[config.mk]
export PLATFORM = ihp-sg13g2
export DESIGN_NAME = frame_mem_arbiter
export DESIGN_NICKNAME = d
export VERILOG_FILES = /design/src/rtl/frame_mem_arbiter.sv
export SDC_FILE = /design/constraint.sdc
export NUM_CORES = 1
export LEC_CHECK = 0
export ABC_CLOCK_PERIOD_IN_PS = 1570
export BUFFER_PORTS_ARGS = -buffer_cell sg13g2_buf_2
export CORE_UTILIZATION = 35
export CTS_CLUSTER_DIAMETER = 40
export DETAILED_ROUTE_END_ITERATION = 16
export GPL_TIMING_DRIVEN = 1
export PLACE_DENSITY = 0.61
export SLEW_MARGIN = 20
export SYNTH_ARGS = -nofsm -noshare
export SYNTH_HDL_FRONTEND = slang
export SYNTH_SLANG_ARGS = --single-unit
[constraint.sdc]
create_clock -name clk -period 1.57 [get_ports clk]
set_clock_uncertainty 0.1 [all_clocks]
set_input_delay 0.0785 -clock clk [delete_from_list [all_inputs] [get_ports clk]]
set_output_delay 0.0785 -clock clk [all_outputs]
set_load 0.01 [all_outputs]
[src/rtl/frame_mem_arbiter.sv]
// Arbitrates a single-port frame memory between queued pixel writes from the
// packet parser and display reads, with a bounded read-over-write priority.
module frame_mem_arbiter #(
    parameter int FIFO_DEPTH = 4,
    parameter int STARVE_MAX = 8,
    localparam int AW = $clog2(FIFO_DEPTH),
    localparam int CW = $clog2(FIFO_DEPTH) + 1,
    localparam int SW = $clog2(STARVE_MAX + 1)
) (
    input  logic          clk,
    input  logic          reset,
    input  logic [23:0]   pixel_data_packet,
    input  logic          msg_ready_in,
    input  logic          rx_en,
    input  logic          rd_req,
    input  logic [15:0]   rd_addr,
    output logic          rd_gnt,
    output logic          rd_valid,
    output logic [7:0]    rd_data,
    output logic          mem_en,
    output logic          mem_we,
    output logic [15:0]   mem_addr,
    output logic [7:0]    mem_wdata,
    input  logic [7:0]    mem_rdata,
    output logic [CW-1:0] fifo_count,
    output logic [7:0]    drop_count,
    output logic          busy
);

    typedef enum logic [1:0] {S_IDLE, S_WR, S_RD, S_RD_RESP} state_e;

    state_e        state_q, state_d;
    logic [23:0]   fifo_mem [FIFO_DEPTH];
    logic [AW-1:0] wr_ptr_q, rd_ptr_q;
    logic [CW-1:0] count_q;
    logic [SW-1:0] starve_q;
    logic [7:0]    drop_q;
    logic [15:0]   rd_addr_q, mem_addr_q;
    logic [7:0]    mem_wdata_q, rd_data_q;

    logic        full, enq, drop, deq, pending, starved;
    logic [23:0] head;

    assign full    = (count_q == CW'(FIFO_DEPTH));
    assign enq     = msg_ready_in && rx_en && !full;
    assign drop    = msg_ready_in && rx_en && full;
    assign deq     = (state_q == S_WR);
    // Entries still waiting once this cycle's write has retired; a same-cycle enqueue is not yet visible.
    assign pending = ((count_q - CW'(deq)) != '0);
    assign starved = (starve_q == SW'(STARVE_MAX)) && pending;
    assign head    = fifo_mem[rd_ptr_q];

    assign fifo_count = count_q;
    assign drop_count = drop_q;
    assign busy       = (state_q != S_IDLE) || (count_q != '0);

    always_ff @(posedge clk or negedge reset) begin
        if (!reset) state_q <= S_IDLE;
        else        state_q <= state_d;
    end

    always_comb begin
        state_d = state_q;
        case (state_q)
            S_RD:    state_d = S_RD_RESP;
            default: begin
                if (rd_req && !starved) state_d = S_RD;
                else if (pending)       state_d = S_WR;
                else                    state_d = S_IDLE;
            end
        endcase
    end

    // NOTE: every output gets a default first so no path through the case infers a latch.
    always_comb begin
        mem_en    = 1'b0;
        mem_we    = 1'b0;
        rd_gnt    = 1'b0;
        rd_valid  = 1'b0;
        mem_addr  = mem_addr_q;
        mem_wdata = mem_wdata_q;
        rd_data   = rd_data_q;
        case (state_q)
            S_WR: begin
                mem_en    = 1'b1;
                mem_we    = 1'b1;
                mem_addr  = head[23:8];
                mem_wdata = head[7:0];
            end
            S_RD: begin
                mem_en   = 1'b1;
                rd_gnt   = 1'b1;
                mem_addr = rd_addr_q;
            end
            S_RD_RESP: begin
                rd_valid = 1'b1;
                rd_data  = mem_rdata;
            end
            default: ;
        endcase
    end

    // NOTE: state updates use <= so every register samples pre-edge values regardless of block order.
    always_ff @(posedge clk or negedge reset) begin
        if (!reset) begin
            wr_ptr_q    <= '0;
            rd_ptr_q    <= '0;
            count_q     <= '0;
            starve_q    <= '0;
            drop_q      <= '0;
            rd_addr_q   <= '0;
            mem_addr_q  <= '0;
            mem_wdata_q <= '0;
            rd_data_q   <= '0;
        end else begin
            if (enq) wr_ptr_q <= wr_ptr_q + AW'(1);
            if (deq) rd_ptr_q <= rd_ptr_q + AW'(1);
            count_q <= count_q + CW'(enq) - CW'(deq);

            if (drop && drop_q != 8'hFF) drop_q <= drop_q + 8'd1;

            if (!pending || state_d == S_WR) starve_q <= '0;
            else if (state_d == S_RD)        starve_q <= starve_q + SW'(1);

            if (state_d == S_RD) rd_addr_q <= rd_addr;

            // Hold the last bus/read values through idle and turnaround cycles.
            mem_addr_q  <= mem_addr;
            mem_wdata_q <= mem_wdata;
            rd_data_q   <= rd_data;
        end
    end

    // NOTE: FIFO storage is not reset; the pointers and count alone define which entries are valid.
    always_ff @(posedge clk) begin
        if (enq) fifo_mem[wr_ptr_q] <= pixel_data_packet;
    end

endmodule

# Word level (Yosys, flattened, before mapping)

Memories as Yosys holds them, arrays and structs flattened.
Cells that the tools add are included.

Add/sub/neg operators: 7
Equal/unequal tests: 8
Multiplexer cells: 14
Reduce and logical (&&, ||, !) cells: 16

Operators by type and width:

| cell                                          | count |
|---|---|
| case mux 16 bit (2 select lines)              | 1 |
| two-way mux 8 bit                             | 2 |
| adder 8 x 1 -> 8 bit, second input constant   | 1 |
| two-way mux 4 bit                             | 2 |
| inequality test 8 bit, second input constant  | 1 |
| two-way mux 1 bit                             | 7 |
| == test 2 bit, second input constant          | 3 |
| logical AND 1 bit                             | 6 |
| nonzero test 3 bit                            | 2 |
| subtractor 3 x 1 -> 3 bit                     | 2 |
| adder 2 x 1 -> 2 bit, second input constant   | 2 |
| adder 4 x 1 -> 4 bit, second input constant   | 1 |
| == test 2 x 1 -> 1 bit, second input constant | 2 |
| == test 4 bit, second input constant          | 1 |
| two-way mux 2 bit                             | 2 |
| nonzero test 2 bit                            | 2 |
| adder 3 x 1 -> 3 bit                          | 1 |
| == test 3 bit, second input constant          | 1 |
| logical NOT 1 bit                             | 3 |
| logical OR 1 bit                              | 2 |
| OR reduction 2 bit                            | 1 |

Register bits: 69
Memory bits (writable): 96
Output and inout bits: 48
Memories: 1

Memory list:

| memory   | words | bits a word | rd ports | clocked after memory_dff | write ports | RTL line | RTL |
|---|---|---|---|---|---|---|---|
| fifo_mem | 4     | 24          | 1        | 0                        | 1           | 33       | `logic [23:0] fifo_mem [FIFO_DEPTH];` |

# Logic depth before layout (Yosys ltp)

Gate-level depths: netlist (run 1).

Depth in word-level cells: 11
Gate-level depth with buffers: 9
Gate-level depth less buffers: 6

# Worst setup path after synthesis (run 1)

OpenSTA, ideal clock, no wires.

Path type: register -> register
From: register count_q[1], in the netlist fifo_count[1]
To: register rd_addr_q[10]
Library setup time: 0.118 ns
Data arrival time: 1.070 ns
Setup slack: 0.282 ns
Stages on the path, launching flop included: 10
Buffers on the path: 4
Clock period less this slack: 1.288 ns
Cell sequence: dfrbpq_1 > buf_8 > or2_1 > buf_4 > a21o_1 > o21ai_1 > nand3b_1 > buf_4 > buf_16 > mux2_1

Longest elaborated chain between the ends: 8

RTL lines:

| element                     | RTL line | RTL |
|---|---|---|
| from (decl)                 | 35       | `logic [CW-1:0] count_q;` |
| from (signal assigned)      | 118      | `count_q <= count_q + CW'(enq) - CW'(deq);` |
| subtractor 3 x 1 -> 3 bit * | 49       | `assign pending = ((count_q - CW'(deq)) != '0);` |
| nonzero test 3 bit *        | 49       |  |
| logical AND 1 bit           | 50       | `assign starved = (starve_q == SW'(STARVE_MAX)) && pending;` |
| logical NOT 1 bit           | 67       | `if (rd_req && !starved) state_d = S_RD;` |
| logical AND 1 bit           | 67       |  |
| two-way mux 2 bit *         | 67       |  |
| two-way mux 2 bit *         | 64       | `case (state_q)` |
| == test 2 bit *             | 125      | `if (state_d == S_RD) rd_addr_q <= rd_addr;` |
| to (signal assigned)        | 125      |  |
| to (decl)                   | 38       | `logic [15:0] rd_addr_q, mem_addr_q;` |

Mark *: on every way between the ends. The rest lies on a longest branch, timed or not.
A chain may end at the register's enable or synchronous reset.

# Worst setup path in the final report (run 1)

From: register count_q[1], in the netlist fifo_count[1]
To: memory fifo_mem[3][8]

Longest elaborated chain between the ends: 5

RTL lines:

| element                                 | RTL line | RTL |
|---|---|---|
| == test 3 bit                           | 44       | `assign full = (count_q == CW'(FIFO_DEPTH));` |
| logical NOT 1 bit                       | 45       | `assign enq = msg_ready_in && rx_en && !full;` |
| logical AND 1 bit                       | 45       |  |
| two-way mux 1 bit                       | 136      | `if (enq) fifo_mem[wr_ptr_q] <= pixel_data_packet;` |
| two-way mux 1 bit (implied by the code) | 136      |  |
| to (decl)                               | 33       |  |

No other way between the ends.

==> results of run 1 <==
-- Yosys cell counts --
cell type	n
a22oi_1	18
a21oi_2	1
mux4_1	25
xor2_1	3
nor2_2	4
nand4_1	2
xnor2_1	6
buf_1	18
a21o_1	4
buf_2	13
o21ai_1	9
mux2_1	130
and2_1	21
inv_1	7
buf_4	2
and4_1	1
nor2b_1	8
dfrbpq_1	165
nand2_1	29
or2_1	2
or3_1	1
nand3b_1	2
buf_8	7
inv_2	1
nor2_1	16
buf_16	1
nand2b_1	3
nand3_1	5
a21oi_1	44
tiehi	1
nor3_1	1
-- sequential cells by signal (all words and copies together), names as in the netlist --
register and count:
state_q 2, fifo_count 3, rd_ptr_q 2, mem_wdata_q 8, wr_ptr_q 2, rd_addr_q 16
fifo_mem 96, drop_count 8, rd_data_q 8, starve_q 4, mem_addr_q 16
-- where the power goes --
| group | switching (mW) | internal, mW | total, mW |
|---|---|---|---|
| logic | 1.64 | 2.53 | 4.16 |
| registers | 0.694 | 8.26 | 8.96 |
| clock network | 1.37 | 3.03 | 4.40 |
| total | 3.70 | 13.8 | 17.5 |
-- metal layers --
metal | vias up | routed length, um
Metal2 | 2255 | 13100
Metal5 | - | 0
Metal4 | 0 | 202
Metal1 | 2676 | -
Metal3 | 32 | 11400
-- cells by family (layout without fill, tap and decap cells) --
| group | after synthesis | in the layout | synth area share |
|---|---|---|---|
| AOI/OAI and AO/OA | 76 | 76 | 0.0545 |
| other | 1 | 96 | 0.000533 |
| xor gates and xnor gates | 9 | 9 | 0.00960 |
| DFF | 165 | 165 | 0.594 |
| muxes | 155 | 155 | 0.243 |
| and+or+nand+nor | 95 | 95 | 0.0593 |
| buffers and inverters | 49 | 279 | 0.0392 |
-- worst max path at each step --
stage	from	to	slack, ns	depth (start not counted)
finish	fifo_count[1]	fifo_mem[3][8]	0.06	5
global route	rd_ptr_q[0]	mem_addr[1]	0.0003	5
CTS	state_q[1]	mem_addr[6]	0.004	7
detailed placement	fifo_count[1]	fifo_mem[3][15]	0.08	5
global placement	fifo_count[1]	fifo_mem[3][15]	0.11	5
floorplan	fifo_count[1]	rd_addr_q[10]	0.28	9
-- critical path: cells and delay by family, from the launching register on --
kind | cells | cell delay, ns
compound gates | 1 | 0.17
buf+inv | 1 | 0.25
flops | 1 | 0.26
mux | 1 | 0.16
simple gates | 2 | 0.45
-- area by class of cell --
cell class	instances	share of cell area
Clock buffer	49	0.0841
Inverter	8	0.00284
Clock inverter	5	0.00152
Sequential cell	165	0.453
Timing Repair Buffer	217	0.140
Tie cell	96	0.0390
Multi-Input combinational cell	335	0.279
-- what timing repair did --
action	in CTS	in global routing
pin swaps	2	3
resized for setup	16	15
setup endpoints to repair	24	29
endpoints found under the hold margin	135	0
hold buffers	52	0
setup buffers	0	6
-- through the flow --
stage / utilization / cells
after global routing: 0.471 / 875
final: 0.471 / 875
after global placement: 0.404 / 763
after floorplan: - / 645
after detailed placement: 0.404 / 763
after CTS: 0.468 / 869
==> results.ini, run 1 <==
[drt]
routed_via_density = 5.67
antenna_left = 0
routedWlPerCell_um = 28.2
drc = 0
vias = 4963
wl_um = 24700
detail_route.first_pass.iterations = 4
drtIter0Drc = 197

[clocking]
path_clk_slew_ns = 0.03
numCtsBuffers = 49
clk_latency_ns = 0.38
htree_levels = 5
clk_path_buf_depth = 3
cts_tree = built
clock_sinks = 165
root_buffer = buf_8

[critical_path]
crit_chain = nor2_2 > a21oi_2 > nand3_1 > buf_2 > mux2_1
required_ns = 1.72
worstRegToRegCells = 5
worstReg2RegEnd = fifo_mem[3][8]
r2r-start = fifo_count[1]
worstSetupPathType = reg -> reg
end_kind = flop
path_max_fanout = 8
crit_path_top_delay_cell = nand3_1
slowest_delay_ns = 0.35
r2r_setup_slack_ns = 0.06
crit_path_start_kind = flop
arrival_ns = 1.66

[floorplan]
io_pins = 101
die_w_um = 232
dieArea_um2 = 53900
num_rows = 51
nWellTaps = 0
dieHeight_um = 232
core_um2 = 37900
start_util = 0.359

[power_and_ir_drop]
max-vdd-ir-drop_uv = 20700
p_per_area_nw_per_um2 = 980
leakage_nw = 1400
power_mw = 17.5

[finish]
syn2layout_area_growth_pct = 31.3
nNetsFinal = 925
fill_cells = 2096
regArea_um2 = 8090
drive_gt1_frac = 0.224
antenna_cells = 0
multiInputGateArea_um2 = 5000
stdcell_area_um2 = 17900
mostFrequentLayoutCells = 161 x dfrbpq_1, 130 x mux2_1, 113 x buf_2, 96 x tiehi, 52 x dlygate4sd3_1
final_common_cell = dfrbpq_1

[timing]
drv_fanout = 1
slew_headroom = 0.861
layout_min_cycle_time_ns = 1.51
whs_ns = 0.167
rsz0062_at_grt = no
finalSetupViolCount = 0
worst-slew-pin-transition_ns = 0.348
hold_viol = 0
fmax_mhz = 661
fin_crit_sh = 0.964
fin_tns_setup_ns = 0
maxSlewViolCount = 0
setup_slack_ns = 0.0562

[yosys]
synth_area_leaders = dfrbpq_1 59%, mux2_1 17%, mux4_1 7.0%
synthesis.area_um2 = 13600
synth_seq_cells = 165
netlist_instances = 550
synth_top_area_share = 0.594
yosys_warnings = 1
synth.distinct_cells = 31
ys_seq_area_frac = 0.594
synth_area_leader_cell = dfrbpq_1
avgSynthCellArea_um2 = 24.8

[global_routing]
metal4_usage = 0.00113
antenna_found_initial = 0
use_metal3 = 0.103
grt_util_all_layers = 0.0615
grt_pass1_wl_um = 37900
metal2_usage = 0.146
busiest_layer = Metal2
grt_pass1_vias = 5465
grt_max_degree = 17
overflow = 0

[job]
maxCapViolations = 0

[placement]
dp_worst_setup_slack_ns = 0.0834
gp_congestion = 0.488
dpl-instance-area_um2 = 15300
port_buffers = 100
post-dp-hpwl_um = 18400

[status]
status = finished with violations
violations = max-fanout violations

[min_path]
holdCritStartpoint = rd_addr[7]
hp-class = in -> reg
min_path_cells = 3
holdPathEnd = rd_addr_q[7]

No activity file was read; power rests on OpenSTA's default activity.
==> inputs of run 2 (changes only) <==
--- a/config.mk
+++ b/config.mk
@@ -7,11 +7,11 @@
 export LEC_CHECK = 0
 export ABC_CLOCK_PERIOD_IN_PS = 1570
 export BUFFER_PORTS_ARGS = -buffer_cell sg13g2_buf_2
-export CORE_UTILIZATION = 35
+export CORE_UTILIZATION = 45
 export CTS_CLUSTER_DIAMETER = 40
 export DETAILED_ROUTE_END_ITERATION = 16
 export GPL_TIMING_DRIVEN = 1
-export PLACE_DENSITY = 0.61
+export PLACE_DENSITY = 0.66
 export SLEW_MARGIN = 20
 export SYNTH_ARGS = -nofsm -noshare
 export SYNTH_HDL_FRONTEND = slang
==> results.ini, run 2 (synthesized netlist as in run 1, its figures left out) <==
[global_routing]
grt_max_degree = 17
grt_util_all_layers = 0.0766
grt_pass1_vias = 5585
grt_pass1_wl_um = 38700
overflow = 0
antenna_found_initial = 0

[min_path]
min_path_cells = 3
hp-class = in -> reg

[floorplan]
io_pins = 101
core_um2 = 29500
die_w_um = 209
dieArea_um2 = 43700
nWellTaps = 0
num_rows = 45
start_util = 0.462
dieHeight_um = 209

[clocking]
path_clk_slew_ns = 0.03
root_buffer = buf_8
clk_path_buf_depth = 3
clock_sinks = 165
numCtsBuffers = 49
cts_tree = built
htree_levels = 5
clk_latency_ns = 0.37

[timing]
maxSlewViolCount = 0
hold_viol = 0
worst-slew-pin-transition_ns = 0.267
slew_headroom = 0.894
fin_crit_sh = 0.950
finalSetupViolCount = 0
fin_tns_setup_ns = 0
fmax_mhz = 670
drv_fanout = 1
whs_ns = 0.172
rsz0062_at_grt = yes
layout_min_cycle_time_ns = 1.49
setup_slack_ns = 0.0786

[drt]
detail_route.first_pass.iterations = 4
antenna_left = 0
drc = 0
wl_um = 24700
routedWlPerCell_um = 27.6
routed_via_density = 5.74
vias = 5129
drtIter0Drc = 222

[power_and_ir_drop]
power_mw = 17.8
max-vdd-ir-drop_uv = 12100
p_per_area_nw_per_um2 = 986
leakage_nw = 876

[critical_path]
arrival_ns = 1.31
path_max_fanout = 7
crit_path_start_kind = flop
r2r_setup_slack_ns = 0.11
worstSetupPathType = reg -> out
r2r-start = fifo_count[1]
worstRegToRegCells = 6
worstReg2RegEnd = rd_addr_q[11]
endpoint = mem_addr[1]
end_kind = output port
required_ns = 1.39
critPathLaunch = rd_ptr_q[0]

[finish]
mostFrequentLayoutCells = 162 x dfrbpq_1, 130 x mux2_1, 121 x buf_2, 96 x tiehi, 53 x dlygate4sd3_1
top_register = fifo_mem
top_regs = fifo_mem x96, mem_addr_q x16, rd_addr_q x16
antenna_cells = 0
syn2layout_area_growth_pct = 32.4
fill_cells = 1391
regArea_um2 = 8090
largest_reg_flops = 96
final_common_cell = dfrbpq_1
nNetsFinal = 943
drive_gt1_frac = 0.226
multiInputGateArea_um2 = 5010

[status]
status = finished with violations
violations = max-fanout violations

[placement]
dp_worst_setup_slack_ns = 0.104
gp_congestion = 0.512
port_buffers = 100
post-dp-hpwl_um = 18600

[job]
maxCapViolations = 0

-- run 2: cell count changes in the layout (fill, tap and decap cells not counted), sizes merged --
| cell | previous run | this run |
|---|---|---|
| buf | 214 | 231 |
| dlygate4sd3 | 52 | 53 |
-- run 2: worst min path at each step --
stage                 start             to
4_1_cts          rd_addr[5]   rd_addr_q[5]
5_1_grt        mem_rdata[2]   rd_data_q[2]
2_1_floorplan         reset  drop_count[0]
3_3_place_gp     rd_addr[9]   rd_addr_q[9]
3_5_place_dp    rd_addr[12]  rd_addr_q[12]
6_report        rd_addr[10]  rd_addr_q[10]
-- run 2: timing repair --
item	in CTS	in global routing
setup buffers	3	12
cloned	0	0
pin swaps	3	9
resized for setup	15	26
hold endpoints to repair	138	0
setup endpoints to repair	30	32
hold buffers	53	0
-- run 2: cell type report --
class,count,area share
tie,96,0.0386
inverter,8,0.00272
sequential,165,0.449
clock inverter,5,0.00151
timing repair buffer,235,0.147
multi-input combinational,335,0.278
clock buffer,49,0.0834
-- run 2: critical path: stages (launching register included) --
cell      delay, ns
dfrbpq_2       0.23
buf_16         0.11
buf_8          0.08
mux4_1         0.21
nand2_1        0.07
a22oi_1        0.12
buf_2          0.12
-- run 2: metal layers --
| metal | GRT usage | up-vias | wire length (um) |
|---|---|---|---|
| Metal1 | - | 2722 | - |
| Metal2 | 0.190 | 2356 | 13400 |
| Metal3 | 0.123 | 51 | 11000 |
| Metal4 | 0.000903 | 0 | 275 |
| Metal5 | 0 | - | 0 |
-- run 2: power breakdown --
part           switching, mW  total (mW)  internal [mW]
clock network           1.35        4.38           3.03
logic                   1.76        4.43           2.67
registers              0.702        8.96           8.26
total                   3.81        17.8           14.0
-- run 2: through the flow --
stage           util  instance area, um2  std cells
2_1_floorplan      -               14300        645
3_3_place_gp   0.520               15300        771
3_5_place_dp   0.520               15300        771
4_1_cts        0.604               17800        881
5_1_grt        0.612               18000        893
6_report       0.612               18000        893
==> inputs of run 3 (changes only) <==
--- a/config.mk
+++ b/config.mk
@@ -11,6 +11,7 @@
 export CTS_CLUSTER_DIAMETER = 40
 export DETAILED_ROUTE_END_ITERATION = 16
 export GPL_TIMING_DRIVEN = 1
+export MAX_ROUTING_LAYER = Metal4
 export PLACE_DENSITY = 0.66
 export SLEW_MARGIN = 20
 export SYNTH_ARGS = -nofsm -noshare
==> results.ini, run 3 (synthesized netlist as in run 1, its figures left out) <==
[timing]
finalSetupViolCount = 0
worst-slew-pin-transition_ns = 0.255
whs_ns = 0.172
hold_viol = 0
rsz0062_at_grt = yes
maxSlewViolCount = 0
fmax_mhz = 667
layout_min_cycle_time_ns = 1.50
fin_crit_sh = 0.955
drv_fanout = 1
slew_headroom = 0.898
setup_slack_ns = 0.0707

[critical_path]
r2r-start = fifo_count[1]
r2r_setup_slack_ns = 0.13
endpoint = mem_addr[11]
critPathLaunch = rd_ptr_q[0]
worstReg2RegEnd = rd_addr_q[11]
slowest_delay_ns = 0.23
worstSetupPathType = reg -> out
crit_path_top_delay_cell = dfrbpq_2
arrival_ns = 1.32
path_max_fanout = 7
path_common_cell = buf_2
crit_chain = buf_16 > buf_2 > mux4_1 > nand2_2 > a22oi_1 > buf_2
crit_path_start_kind = flop
worstRegToRegCells = 6
end_kind = output port
required_ns = 1.39

[global_routing]
grt_max_degree = 17
antenna_found_initial = 0
grt_pass1_wl_um = 38700
grt_util_all_layers = 0.106
grt_pass1_vias = 5628
overflow = 0

[floorplan]
io_pins = 101
start_util = 0.462
dieArea_um2 = 43700
dieHeight_um = 209
core_um2 = 29500
nWellTaps = 0
die_w_um = 209
num_rows = 45

[finish]
syn2layout_area_growth_pct = 32.1
utilization = 0.610
nNetsFinal = 938
top_register = fifo_mem
mostFrequentLayoutCells = 162 x dfrbpq_1, 130 x mux2_1, 120 x buf_2, 96 x tiehi, 53 x dlygate4sd3_1
final_common_cell = dfrbpq_1
drive_gt1_frac = 0.225
largest_reg_flops = 96
top_regs = fifo_mem x96, mem_addr_q x16, rd_addr_q x16
antenna_cells = 0
stdcell_area_um2 = 18000

[drt]
antenna_left = 0
metal4_length_um = 404
drc = 0
routed_via_density = 5.78
detail_route.first_pass.iterations = 4
drtIter0Drc = 224
routedWlPerCell_um = 27.7
drt-metal2-wl_um = 13200
wl_um = 24600
wl_metal3_um = 11000
vias = 5132

[placement]
dp_worst_setup_slack_ns = 0.104
port_buffers = 100
post-dp-hpwl_um = 18600
gp_congestion = 0.637
dpl-instance-area_um2 = 15300

[min_path]
hp-class = in -> reg

[power_and_ir_drop]
max-vdd-ir-drop_uv = 12100
power_frac_seq = 0.506
pwr-share-clk = 0.247
switchingPower_mw = 3.80
p_comb_frac = 0.247
power_mw = 17.7
p_per_area_nw_per_um2 = 986
leakage_nw = 878
swShare = 0.215
power.internal_mw = 13.9

[clocking]
clk_path_buf_depth = 3
clk_latency_ns = 0.37
cts_tree = built
numCtsBuffers = 49
clock_sinks = 165
path_clk_slew_ns = 0.03
htree_levels = 5
root_buffer = buf_8

[job]
maxCapViolations = 0

[status]
violations = max-fanout violations
status = finished with violations

-- run 3: critical path, delay by kind of cell, from the launching register on --
family | cells | cell delay [ns]
AOI/OAI and AO/OA | 1 | 0.14
DFF | 1 | 0.23
buffers and inverters | 3 | 0.32
muxes | 1 | 0.21
and+or+nand+nor | 1 | 0.05
-- run 3: what timing repair did --
action / 4_1_cts / 5_1_grt
pin swaps: 3 / 7
resized for setup: 15 / 24
setup endpoints to repair: 30 / 32
hold buffers: 53 / 0
endpoints found under the hold margin: 138 / 0
setup buffers: 3 / 7
-- run 3: cell type report --
class | count | area (um2)
multi-input combinational | 335 | 5010
fill | 1395 | 11500
clock inverter | 5 | 27.2
tie | 96 | 697
sequential | 165 | 8090
timing repair buffer | 230 | 2600
clock buffer | 49 | 1500
inverter | 8 | 52.6
-- run 3: layer usage --
metal,track usage,share of wire
Metal5,-,0
Metal4,0.000903,0.016
Metal2,0.187,0.54
Metal3,0.124,0.45
-- run 3: stage by stage --
step / setup TNS (ns) / cells
floorplan: 0 / 645
global placement: 0 / 771
detailed placement: 0 / 771
CTS: 0 / 881
global route: -0.126 / 888
finish: 0 / 888
-- run 3: worst min path at each step --
| stage | startpoint | end | slack, ns | depth (start not counted) |
|---|---|---|---|---|
| after floorplan | reset | drop_count[0] | 0.08 | 0 |
| after global placement | rd_addr[9] | rd_addr_q[9] | 0.17 | 2 |
| after detailed placement | rd_addr[12] | rd_addr_q[12] | 0.18 | 2 |
| after CTS | rd_addr[5] | rd_addr_q[5] | 0.14 | 3 |
| after global routing | mem_rdata[2] | rd_data_q[2] | 0.14 | 3 |
| final | rd_addr[12] | rd_addr_q[12] | 0.17 | 3 |
-- run 3: power groups by stage --
stage	logic, mW	registers [mW]	clock network (mW)
6_report	4.38	8.97	4.38
5_1_grt	4.75	9.12	4.62
4_1_cts	4.27	8.97	4.43
3_5_place_dp	4.10	9.01	0
3_3_place_gp	4.02	8.93	0
2_1_floorplan	3.02	8.70	0
